<file path="src/rtl/cim_ctrl_pkg.sv">
// cim_ctrl_pkg: shared command encodings, scheduler states and default widths for the CIM macro scheduler
package cim_ctrl_pkg;
    localparam int DEF_ADDR_WIDTH = 10;
    localparam int DEF_DATA_WIDTH = 8;
    localparam int DEF_CIM_IN_W   = 64;
    localparam int DEF_CIM_OUT_W  = 128;

    typedef enum logic [1:0] {
        OP_WRITE = 2'd0,
        OP_READ  = 2'd1,
        OP_CIM   = 2'd2,
        OP_RSVD  = 2'd3
    } cmd_op_e;

    typedef enum logic [2:0] {
        IDLE,
        WRITE,
        RD_ISSUE,
        RD_CAP,
        CIM_ISSUE,
        CIM_CAP,
        RESP
    } state_e;
endpackage

</file>
<file path="src/rtl/cim_macro_scheduler.sv">
// cim_macro_scheduler: sequences write bursts, reads and compute ops onto a CIM SRAM macro
module cim_macro_scheduler
    import cim_ctrl_pkg::*;
#(
    parameter int ADDR_WIDTH = DEF_ADDR_WIDTH,
    parameter int DATA_WIDTH = DEF_DATA_WIDTH,
    parameter int CIM_IN_W   = DEF_CIM_IN_W,
    parameter int CIM_OUT_W  = DEF_CIM_OUT_W
) (
    input  logic                  clk,
    input  logic                  rst_n,
    input  logic                  cmd_valid,
    output logic                  cmd_ready,
    input  logic [1:0]            cmd_op,
    input  logic [ADDR_WIDTH-1:0] cmd_addr,
    input  logic [ADDR_WIDTH-1:0] cmd_len,
    input  logic [CIM_IN_W-1:0]   cmd_cim_in,
    input  logic                  wr_valid,
    output logic                  wr_ready,
    input  logic [DATA_WIDTH-1:0] wr_data,
    output logic                  rsp_valid,
    input  logic                  rsp_ready,
    output logic                  rsp_is_cim,
    output logic [CIM_OUT_W-1:0]  rsp_data,
    output logic                  cmd_err,
    output logic                  busy,
    output logic                  mac_cs,
    output logic                  mac_web,
    output logic                  mac_cimeb,
    output logic [ADDR_WIDTH-1:0] mac_addr,
    output logic [DATA_WIDTH-1:0] mac_wdata,
    output logic [CIM_IN_W-1:0]   mac_cim_in,
    input  logic [DATA_WIDTH-1:0] mac_rdata,
    input  logic [CIM_OUT_W-1:0]  mac_cim_out
);
    state_e                state_q, state_d;
    logic [ADDR_WIDTH-1:0] addr_q, addr_d, cnt_q, cnt_d;
    logic [CIM_IN_W-1:0]   cim_q, cim_d;
    logic [CIM_OUT_W-1:0]  rsp_data_q, rsp_data_d;
    logic                  rsp_is_cim_q, rsp_is_cim_d, err_q, err_d;
    logic                  wr_st, rd_st, ci_st, wr_go;

    assign wr_st = state_q == WRITE;
    assign rd_st = state_q == RD_ISSUE || state_q == RD_CAP;
    assign ci_st = state_q == CIM_ISSUE || state_q == CIM_CAP;
    assign wr_go = wr_st && wr_valid;

    assign cmd_ready  = rst_n && state_q == IDLE;
    assign busy       = state_q != IDLE;
    assign wr_ready   = wr_st;
    assign rsp_valid  = state_q == RESP;
    assign rsp_data   = rsp_data_q;
    assign rsp_is_cim = rsp_is_cim_q;
    assign cmd_err    = err_q;

    // Controls are held constant across ISSUE and CAP since the macro gates its outputs on the live pins
    assign mac_cs     = wr_go || rd_st || ci_st;
    assign mac_web    = !wr_go;
    assign mac_cimeb  = !ci_st;
    assign mac_addr   = (wr_st || rd_st || ci_st) ? addr_q : '0;
    assign mac_wdata  = wr_go ? wr_data : '0;
    assign mac_cim_in = ci_st ? cim_q : '0;

    always_comb begin
        state_d      = state_q;
        addr_d       = addr_q;
        cnt_d        = cnt_q;
        cim_d        = cim_q;
        rsp_data_d   = rsp_data_q;
        rsp_is_cim_d = rsp_is_cim_q;
        err_d        = 1'b0;
        case (state_q)
            IDLE: if (cmd_valid && cmd_ready) begin
                addr_d = cmd_addr;
                case (cmd_op_e'(cmd_op))
                    OP_WRITE: begin
                        state_d = WRITE;
                        cnt_d   = cmd_len;
                    end
                    OP_READ:  state_d = RD_ISSUE;
                    OP_CIM: begin
                        state_d = CIM_ISSUE;
                        cim_d   = cmd_cim_in;
                    end
                    default:  err_d = 1'b1;
                endcase
            end
            WRITE: if (wr_valid) begin
                addr_d  = addr_q + 1'b1;
                cnt_d   = cnt_q - 1'b1;
                state_d = cnt_q == '0 ? IDLE : WRITE;
            end
            RD_ISSUE:  state_d = RD_CAP;
            RD_CAP: begin
                rsp_data_d   = {{(CIM_OUT_W-DATA_WIDTH){1'b0}}, mac_rdata};
                rsp_is_cim_d = 1'b0;
                state_d      = RESP;
            end
            CIM_ISSUE: state_d = CIM_CAP;
            CIM_CAP: begin
                rsp_data_d   = mac_cim_out;
                rsp_is_cim_d = 1'b1;
                state_d      = RESP;
            end
            RESP:      state_d = rsp_ready ? IDLE : RESP;
            default:   state_d = IDLE;
        endcase
    end

    always_ff @(posedge clk or negedge rst_n) begin
        if (!rst_n) begin
            state_q      <= IDLE;
            addr_q       <= '0;
            cnt_q        <= '0;
            cim_q        <= '0;
            rsp_data_q   <= '0;
            rsp_is_cim_q <= 1'b0;
            err_q        <= 1'b0;
        end else begin
            state_q      <= state_d;
            addr_q       <= addr_d;
            cnt_q        <= cnt_d;
            cim_q        <= cim_d;
            rsp_data_q   <= rsp_data_d;
            rsp_is_cim_q <= rsp_is_cim_d;
            err_q        <= err_d;
        end
    end
endmodule

</file>
<file path="config.mk">
export PLATFORM = ihp-sg13g2
export DESIGN_NAME = cim_macro_scheduler
export DESIGN_NICKNAME = d
export VERILOG_FILES = /design/src/rtl/cim_ctrl_pkg.sv /design/src/rtl/cim_macro_scheduler.sv
export SDC_FILE = /design/constraint.sdc
export NUM_CORES = 1
export LEC_CHECK = 0
export BUFFER_PORTS_ARGS = -buffer_cell sg13g2_buf_2
export CORE_ASPECT_RATIO = 0.75
export CORE_MARGIN = 20
export CORE_UTILIZATION = 31
export CTS_CLUSTER_SIZE = 4
export DETAILED_ROUTE_END_ITERATION = 7
export GPL_ROUTABILITY_DRIVEN = 0
export GPL_TIMING_DRIVEN = 0
export PLACE_DENSITY_LB_ADDON = 0.12
export SYNTH_ARGS = -nofsm -noshare
export SYNTH_HDL_FRONTEND = slang
export SYNTH_SLANG_ARGS = --single-unit
</file>
<file path="constraint.sdc">
create_clock -name clk -period 1.45 [get_ports clk]
set_clock_uncertainty 0.1 [all_clocks]
set_input_delay 0.29 -clock clk [delete_from_list [all_inputs] [get_ports clk]]
set_output_delay 0.29 -clock clk [all_outputs]
set_load 0.02 [all_outputs]
</file>
==> results of run 1 <==
-- per-layer routing --
| metal | wire length [um] | track usage | vias to the layer above |
|---|---|---|---|
| Metal5 | 75 | 0 | - |
| Metal4 | 836 | 0 | 9 |
| Metal2 | 28550 | 0.2073 | 4105 |
| Metal1 | - | - | 4473 |
| Metal3 | 27660 | 0.1681 | 125 |
-- state kept, by name, indices dropped and copies added (netlist names) --
signal	count
rsp_data	128
addr_q	10
rsp_is_cim	1
cim_q	64
cmd_err	1
state_q	3
cnt_q	10
-- worst reg2reg max path, stage by stage, from the launching register on --
cell and delay [ns]:
dfrbpq_2 0.20, buf_8 0.08, or2_1 0.12, nor2_2 0.10
buf_1 0.09, and3_2 0.17, buf_16 0.10, buf_16 0.08
buf_16 0.08, buf_16 0.07, mux2_1 0.16
-- worst max path at each step --
stage	end	slack [ns]	depth (start not counted)
after floorplan	mac_wdata[0]	0.13	8
after global placement	addr_q[6]	-2.71	6
after detailed placement	cim_q[25]	-1.48	12
after CTS	mac_wdata[2]	-0.28	9
after global routing	mac_cim_in[9]	-0.32	9
final	mac_cim_in[11]	-0.21	9
-- layout by cell type (no fill, tap or decap), drive strengths merged --
| cell type | Yosys | routed |
|---|---|---|
| and3 | 3 | 3 |
| and4 | 3 | 3 |
| nand4 | 9 | 9 |
| nor2b | 4 | 4 |
| nand2b | 1 | 1 |
| nand3 | 11 | 11 |
| and2 | 86 | 86 |
| a22oi | 142 | 142 |
| a221oi | 6 | 6 |
| buf | 70 | 728 |
| mux2 | 64 | 64 |
| nor4 | 4 | 4 |
| a21oi | 11 | 11 |
| a21o | 8 | 8 |
| or2 | 7 | 7 |
| dlygate4sd3 | 0 | 2 |
| or4 | 1 | 1 |
| or3 | 2 | 2 |
| nand2 | 16 | 16 |
| inv | 143 | 145 |
| dfrbpq | 217 | 217 |
| nand3b | 1 | 1 |
| o21ai | 42 | 42 |
| nor2 | 12 | 12 |
| nor3 | 5 | 5 |
-- Yosys cell counts --
library cell  count
dfrbpq_1        217
inv_1           143
a22oi_1         142
and2_1           86
mux2_1           64
o21ai_1          42
buf_2            26
buf_1            18
nand2_1          15
buf_8            12
nand3_1          11
nor2_1           11
a21oi_1          10
buf_16           10
nand4_1           9
a21o_1            8
or2_1             7
a221oi_1          6
nor3_1            5
buf_4             4
nor2b_1           4
and4_1            3
nor4_1            3
and3_1            2
or3_1             2
a21oi_2           1
and3_2            1
nand2_2           1
nand2b_1          1
nand3b_1          1
nor2_2            1
nor4_2            1
or4_1             1
-- power groups by stage --
| stage | clock, uW | sequential, uW | combinational (uW) |
|---|---|---|---|
| after floorplan | 0 | 13300 | 4020 |
| after global placement | 0 | 12700 | 8160 |
| after detailed placement | 0 | 12700 | 8550 |
| after CTS | 8470 | 12600 | 10800 |
| after global routing | 8730 | 12900 | 12600 |
| final | 8390 | 12700 | 11800 |
-- kinds of logic after synthesis --
kind of cell | count (synthesis) | synth area share
flip-flops | 217 | 0.6082
multiplexers | 64 | 0.06644
buffers and inverters | 213 | 0.1110
AND/OR/NAND/NOR | 165 | 0.08762
AO/OA/AOI/OAI | 209 | 0.1268
-- per-stage QoR --
stage | setup WS, ns | std cells
2_1_floorplan | 0.1277 | 868
3_3_place_gp | -2.708 | 1321
3_5_place_dp | -1.480 | 1419
4_1_cts | -0.2824 | 1504
5_1_grt | -0.3202 | 1530
6_report | -0.2137 | 1530
-- what timing repair did --
action,in CTS,in global routing
resized for setup,266,97
hold buffers,0,2
pin swaps,16,44
setup buffers,25,32
endpoints found under the setup margin,314,282
endpoints found under the hold margin,0,2
-- cell type report --
class                           instances  area, um2
Sequential cell                       217      10640
Multi-Input combinational cell        438       4950
Timing Repair Buffer                  606       7740
Inverter                              143      789.3
Fill cell                            3044      26350
Clock inverter                          2      12.70
Clock buffer                           65       2752
Buffer                                 59       1586
==> qor.csv, run 1 <==
metric;value;unit
status;complete, but fails checks;
violations;setup timing;
postRouteAntennaNets;0;
p_sw_frac;0.2657;
synth-seq-cells;217;
clockBufferDepth;3;
yosysTopAreaCell;dfrbpq_1;
hold_path_startpoint;cmd_op[0];
grt_pass1_wl;79.49;mm
grtUsageTotal;0.09308;
yosys_warnings;1;
grt_max_degree;9;
crit_type;reg -> out;
synth_nets;1103;
dpl-instance-area;0.02230;mm2
drt-pass1-iter-count;4;
switching_power;8726;uW
htree_num_levels;3;
r2r_end;cim_q[25];
seq_power_share;0.386;
start_kind;flop;
critPathMaxStageDelay;0.20;ns
drtIter0Drc;394;
design_area;0.02847;mm2
io_pins;454;
cap_violations;0;
grt_remaining_overflow;0;
drv_fanout;0;
setup_viol;131;
core;0.05481;mm2
synthCells;868;
wirelength;57.12;mm
antenna_cells;0;
hold_path_class;in -> reg;
crit_required;1.06;ns
period_needed;1.664;ns
fmax;0.6011;GHz
leakage;1.956;uW
hold-worst-slack;0.04671;ns
worstMarginPinSlew;0.2664;ns
synth_cell_type_count;33;
nWellTaps;0;
cts.sinks;217;
path_buf_inv;7;
crit_start;state_q[1];
fp.dieW;314.2;um
first_global_vias;9563;
min_path_cells;2;
hold_path_end;cmd_err;
syn_area;0.01748;mm2
syn_to_final_growth;62.82;%
via_per_inst;5.694;
vias;8712;
drc;0;
critPathArrivalTime;1.27;ns
powerDensity;1154;mW/mm2
crit_family;buffers and inverters;
r2r_cells;10;
start_util;0.3190;
io_buffers;453;
clockPowerShare;0.256;
die_h;245.7;um
cp-end-kind;output port;
synth_top_area_share;0.6082;
hold_viol;0;
fin_nets;1764;
fin_crit_sh;1.147;
cts_tree;built;
path_cells;buf_8 -> nor2b_1 -> buf_2 -> buf_8 -> buf_16 -> buf_16 -> buf_16 -> and2_1 -> buf_8;
crit_slowest_cell;dfrbpq_2;
r2r_start;state_q[1];
antenna_found_initial;0;
fin_setup_tns;-15.28;ns
netlist_top_cells_area;dfrbpq_1 (61%), a22oi_1 (8.8%), mux2_1 (6.6%);
avgSynthCellArea;20.14;um2
cts_buffers;64;
fp-row-count;53;
utilization;0.5193;
place_hpwl;45.15;mm
path_clk_slew;0.02;ns
setup_ws;-0.2137;ns
yosysSeqAreaShare;0.6082;
clockRootBuffer;buf_8;
power.share.combinational;0.359;
internal_power;24110;uW
total_power;32840;uW
wl_per_cell;37.33;um
insertion_delay;0.33;ns
dieArea;0.07719;mm2
reg2reg_slack;-0.03;ns
drive_gt1_frac;0.4418;
rsz0062_at_grt;yes;
drv_slew;0;
max_slew_margin;0.8938;
peakVddDrop;32.37;mV
crit_fanout;8;
Power figures use the tool's default switching activity.
==> inputs of run 2 (changes only) <==
--- a/config.mk
+++ b/config.mk
@@ -14,6 +14,7 @@
 export GPL_ROUTABILITY_DRIVEN = 0
 export GPL_TIMING_DRIVEN = 0
 export PLACE_DENSITY_LB_ADDON = 0.12
+export SKIP_LAST_GASP = 1
 export SYNTH_ARGS = -nofsm -noshare
 export SYNTH_HDL_FRONTEND = slang
 export SYNTH_SLANG_ARGS = --single-unit
==> run 2 against run 1 <==
- the flow still finishes with violations (setup timing)
- final cell count fell by 0.33%
- via count fell by 0.34%
- critical path depth did not move
- routed wire length fell by 0.52%
- largest power group unchanged
==> qor.csv, run 2 (synthesized netlist as in run 1, its figures left out) <==
metric;value;unit;change
nWellTaps;0;;unchanged
antenna_cells;0;;unchanged
wl_per_cell;37.26;um;-0.20%
syn_to_final_growth;60.20;%;
htree_num_levels;3;;unchanged
path_clk_slew;0.02;ns;about the same
critPathMaxStageDelay;0.20;ns;about the same
cts_buffers;64;;unchanged
grt_remaining_overflow;0;;unchanged
path_cells;buf_8 -> nor2b_1 -> buf_2 -> buf_8 -> buf_16 -> buf_16 -> buf_16 -> and2_1 -> buf_8;;
crit_required;1.06;ns;about the same
cts_tree;built;;
crit_family;buffers and inverters;;
ff_latch_area;0.01064;mm2;unchanged
grtUsageTotal;0.09299;;about the same
design_area;0.02801;mm2;-1.6%
die_h;245.7;um;unchanged
fin_setup_tns;-15.11;ns;+0.1678 ns
clockPowerShare;0.260;;+0.004
hold_viol;0;;unchanged
first_global_vias;9542;;-0.22%
vias;8682;;-0.34%
power.share.combinational;0.347;;-0.012
fmax;0.6012;GHz;about the same
drt-pass1-iter-count;4;;unchanged
drv_slew;0;;unchanged
drv_fanout;0;;unchanged
via_per_inst;5.693;;about the same
crit_fanout;8;;unchanged
place_hpwl;45.15;mm;unchanged
layout_common_cells;buf_2 (424), dfrbpq_1 (214), a22oi_1 (142);;
p_sw_frac;0.2669;;+0.001178
grt_pass1_wl;79.40;mm;-0.11%
cts.sinks;217;;unchanged
fp-row-count;53;;unchanged
fillers;3081;;+1.2%
largest_reg_flops;128;;unchanged
max_slew_margin;0.8931;;about the same
io_pins;454;;unchanged
final_common_cell;buf_2;;
wirelength;56.82;mm;-0.52%
critPathArrivalTime;1.27;ns;about the same
worstMarginPinSlew;0.2681;ns;+0.001751 ns
rsz0062_at_grt;yes;;
hold_path_class;in -> reg;;
powerDensity;1151;mW/mm2;-0.26%
path_buf_inv;7;;unchanged
drive_gt1_frac;0.4413;;-0.0005186
leakage;1.970;uW;+0.71%
multiInputGateArea;0.004942;mm2;-0.15%
fin_nets;1759;;-0.28%
internal_power;23630;uW;-2.0%
crit_slowest_cell;dfrbpq_2;;
core;0.05481;mm2;unchanged
drc;0;;unchanged
postRouteAntennaNets;0;;unchanged
setup_viol;131;;unchanged
insertion_delay;0.33;ns;about the same
start_kind;flop;;
fin_crit_sh;1.147;;about the same
period_needed;1.663;ns;-0.0003970 ns
status;complete, but fails checks;;
io_buffers;453;;unchanged
dieArea;0.07719;mm2;unchanged
crit_type;reg -> out;;
clockBufferDepth;3;;unchanged
drtIter0Drc;389;;-1.3%
violations;setup timing;;
start_util;0.3190;;unchanged
dpl-instance-area;0.02230;mm2;unchanged
cap_violations;0;;unchanged
clockRootBuffer;buf_8;;
antenna_found_initial;0;;unchanged
seq_power_share;0.393;;+0.007
grt_max_degree;9;;unchanged
fp.dieW;314.2;um;unchanged
metal4_length;758;um;-9.3%
metal2Wirelength;28.32;mm;-0.78%
switching_power;8601;uW;-1.4%
cp-end-kind;output port;;
peakVddDrop;31.55;mV;-2.5%
setup_ws;-0.2133;ns;+0.0003970 ns
dr_wl_metal3;27.73;mm;+0.27%
-- run 2: cell types whose count changed in the layout (fill, tap and decap cells not counted), sizes merged --
cell	delta
buf	-5
-- run 2: repair_timing --
| action | in CTS | in global routing |
|---|---|---|
| pin swaps | 16 | 21 |
| hold endpoints to repair | 0 | 2 |
| gates resized for setup | 251 | 83 |
| endpoints found under the setup margin | 314 | 283 |
| setup buffers | 25 | 25 |
| hold buffers | 0 | 2 |
-- run 2: layer usage --
metal,GRT usage,part of all wire,up-vias
Metal1,-,-,4457
Metal2,0.2072,0.50,4125
Metal3,0.1679,0.49,100
Metal4,0,0.013,0
Metal5,0,0,-
-- run 2: worst paths after layout --
path                             startpoint             end  slack [ns]  cells after the start
worst min-delay path              cmd_op[0]         cmd_err        0.05                      2
min in group asynchronous             rst_n      state_q[0]        0.18                      2
worst max-delay path             state_q[1]  mac_cim_in[11]       -0.21                      9
max in group asynchronous             rst_n    rsp_data[30]        0.13                      5
worst max register to register   state_q[1]       cim_q[25]       -0.03                     10
worst min register to register  rsp_data[3]     rsp_data[3]        0.18                      2
-- run 2: stage by stage --
step                setup WS [ns]  cells  total power (uW)  hold WS, ns    util
detailed placement         -1.480   1419             21220       0.1763  0.4069
CTS                       -0.2824   1504             31810     0.009525  0.4936
global route              -0.3206   1525             33600     0.001696  0.5110
global placement           -2.708   1321             20870       0.1715  0.3939
finish                    -0.2133   1525             32230      0.04729  0.5110
floorplan                  0.1277    868             17330       0.1775       -
-- run 2: area by class of cell --
type / count / share of cell area
buffer: 61 / 0.05020
clock buffer: 65 / 0.09827
clock inverter: 2 / 0.0004535
inverter: 143 / 0.02818
multi-input combinational: 438 / 0.1765
sequential: 217 / 0.3797
timing repair buffer: 599 / 0.2667
-- run 2: power groups by stage --
stage	Clock [uW]	Sequential, uW	Combinational (uW)
6_report	8390	12700	11200
3_5_place_dp	0	12700	8550
3_3_place_gp	0	12700	8160
2_1_floorplan	0	13300	4020
5_1_grt	8730	12900	12000
4_1_cts	8470	12600	10700
==> inputs of run 3 (changes only) <==
--- a/config.mk
+++ b/config.mk
@@ -6,7 +6,6 @@
 export NUM_CORES = 1
 export LEC_CHECK = 0
 export BUFFER_PORTS_ARGS = -buffer_cell sg13g2_buf_2
-export CORE_ASPECT_RATIO = 0.75
 export CORE_MARGIN = 20
 export CORE_UTILIZATION = 31
 export CTS_CLUSTER_SIZE = 4
==> run 3 against run 2 <==
- the run still ends with setup timing unresolved
- count of clock-buffer cells in the layout did not move
- global-route usage fell by 0.055 points
- flip-flop and latch count did not move
- critical path type is now reg -> reg
- critical endpoint is now cim_q[23]
- largest cell class is now buffers
==> qor.csv, run 3 (synthesized netlist as in run 1, its figures left out) <==
metric;value;unit;change
status;complete, but fails checks;;
violations;setup timing;;
fin_crit_sh;1.120;;-0.02707
grt_remaining_overflow;0;;unchanged
hold_viol;0;;unchanged
grtUsageTotal;0.09244;;-0.0005486
crit_slowest_cell;dfrbpq_2;;
postRouteAntennaNets;0;;unchanged
wl_per_cell;36.91;um;-0.93%
setup_viol;279;;+110%
dp_cells;1416;;-0.21%
drt-pass1-iter-count;5;;+1
peakVddDrop;21.74;mV;-31%
wirelength;57.25;mm;+0.76%
antenna_cells;0;;unchanged
grt_use_metal3;0.1644;;-0.003445
path_clk_slew;0.02;ns;about the same
start_util;0.3146;;-0.004353
start_kind;flop;;
core;0.05557;mm2;+1.4%
cts_tree;built;;
dieArea;0.07700;mm2;-0.25%
antenna_found_initial;0;;unchanged
first_global_vias;9501;;-0.43%
io_buffers;453;;unchanged
period_needed;1.624;ns;-0.03926 ns
grt_use_metal4;0.0005610;;+0.0005610
clockRootBuffer;buf_8;;
hold_path_class;in -> reg;;
leakage;1.967;uW;-0.11%
crit_required;1.55;ns;+0.49 ns
drv_fanout;0;;unchanged
max_slew_margin;0.8941;;+0.001002
crit_family;buffers and inverters;;
rsz0062_at_grt;yes;;
fmax;0.6157;GHz;+2.4%
via_per_inst;5.721;;+0.49%
metal2_usage;0.2089;;+0.001648
drtIter0Drc;487;;+25%
cts_buffers;64;;unchanged
final_common_cell;buf_2;;
critPathMaxStageDelay;0.21;ns;about the same
cap_violations;0;;unchanged
syn_to_final_growth;71.12;%;
busiest_layer;Metal2;;
fp.dieW;277.5;um;-12%
worstMarginPinSlew;0.2656;ns;-0.002511 ns
fp-row-count;62;;+17%
powerDensity;1154;mW/mm2;+0.32%
reg2reg_slack;-0.17;ns;-0.14 ns
die_h;277.5;um;+13%
io_pins;454;;unchanged
setup_ws;-0.1740;ns;+0.03926 ns
stdcell_count;1551;;+1.7%
grt_max_degree;9;;unchanged
path_buf_inv;8;;+1
clockBufferDepth;3;;unchanged
cp_common_cell;buf_16;;
htree_num_levels;3;;unchanged
insertion_delay;0.33;ns;about the same
layout_common_cells;buf_2 (412), dfrbpq_1 (214), a22oi_1 (142);;
nWellTaps;0;;unchanged
drv_slew;0;;unchanged
fin_setup_tns;-33.04;ns;-17.93 ns
critPathArrivalTime;1.72;ns;+0.45 ns
vias;8873;;+2.2%
path_cells;or2_1 -> buf_8 -> nor2_2 -> buf_2 -> buf_1 -> and3_2 -> buf_16 -> buf_16 -> buf_16 -> buf_2 -> buf_8 -> mux2_1;;
grt_pass1_wl;78.41;mm;-1.3%
hold-worst-slack;0.04862;ns;+0.001325 ns
drive_gt1_frac;0.4597;;+0.01839
drc;0;;unchanged
largest_reg_flops;128;;unchanged
cts.sinks;217;;unchanged
fin_nets;1785;;+1.5%
cp-end-kind;flop;;
crit_fanout;5;;-3
place_hpwl;44.43;mm;-1.6%
crit_type;reg -> reg;;
[run 3: cell count changes in the layout (fill, tap and decap cells not counted), sizes merged]
cell | before | now
dlygate4sd3 | 2 | 1
buf | 723 | 750
[run 3: repair_timing]
action,CTS,global route
hold buffers,0,1
setup endpoints to repair,294,306
resized for setup,287,160
pin swaps,34,118
setup buffers,46,46
endpoints found under the hold margin,0,1
[run 3: worst paths after layout]
kind | start | to | cells after the start
worst max-delay path | state_q[2] | cim_q[23] | 12
worst min-delay path | cmd_cim_in[42] | cim_q[42] | 2
worst max register to register | state_q[2] | cim_q[23] | 12
worst min register to register | rsp_data[3] | rsp_data[3] | 2
max in group asynchronous | rst_n | rsp_data[11] | 5
min in group asynchronous | rst_n | state_q[0] | 2
[run 3: per-layer routing]
layer   wire [um]  part of all wire  up-vias
Metal1          -                 -     4508
Metal2      27210              0.48     4201
Metal3      28500              0.50      164
Metal4       1545             0.027        0
Metal5          0                 0        -
[run 3: stage by stage]
stage	area, um2	utilization	setup WS, ns	total power [uW]
after floorplan	17480	-	0.1277	17330
after detailed placement	22280	0.4010	-1.344	21190
after global placement	21590	0.3886	-2.804	20880
final	29920	0.5384	-0.1740	34540
after CTS	27600	0.4967	-0.2357	32170
after global routing	29920	0.5384	-0.3046	35840
[run 3: area by class of cell]
cell class | instances | area, um2
flip-flops and latches | 217 | 10640
inverters | 143 | 800.2
clock buffers | 65 | 2752
plain buffers | 58 | 1693
repair buffers | 628 | 9038
multi-input cells | 438 | 4986
fillers | 2934 | 25650
clock inverters | 2 | 12.70
[run 3: report_power, final]
group / internal [uW] / switching [uW] / total [uW]
logic: 7690 / 5760 / 13500
clock network: 6010 / 2360 / 8380
registers: 11800 / 903 / 12700
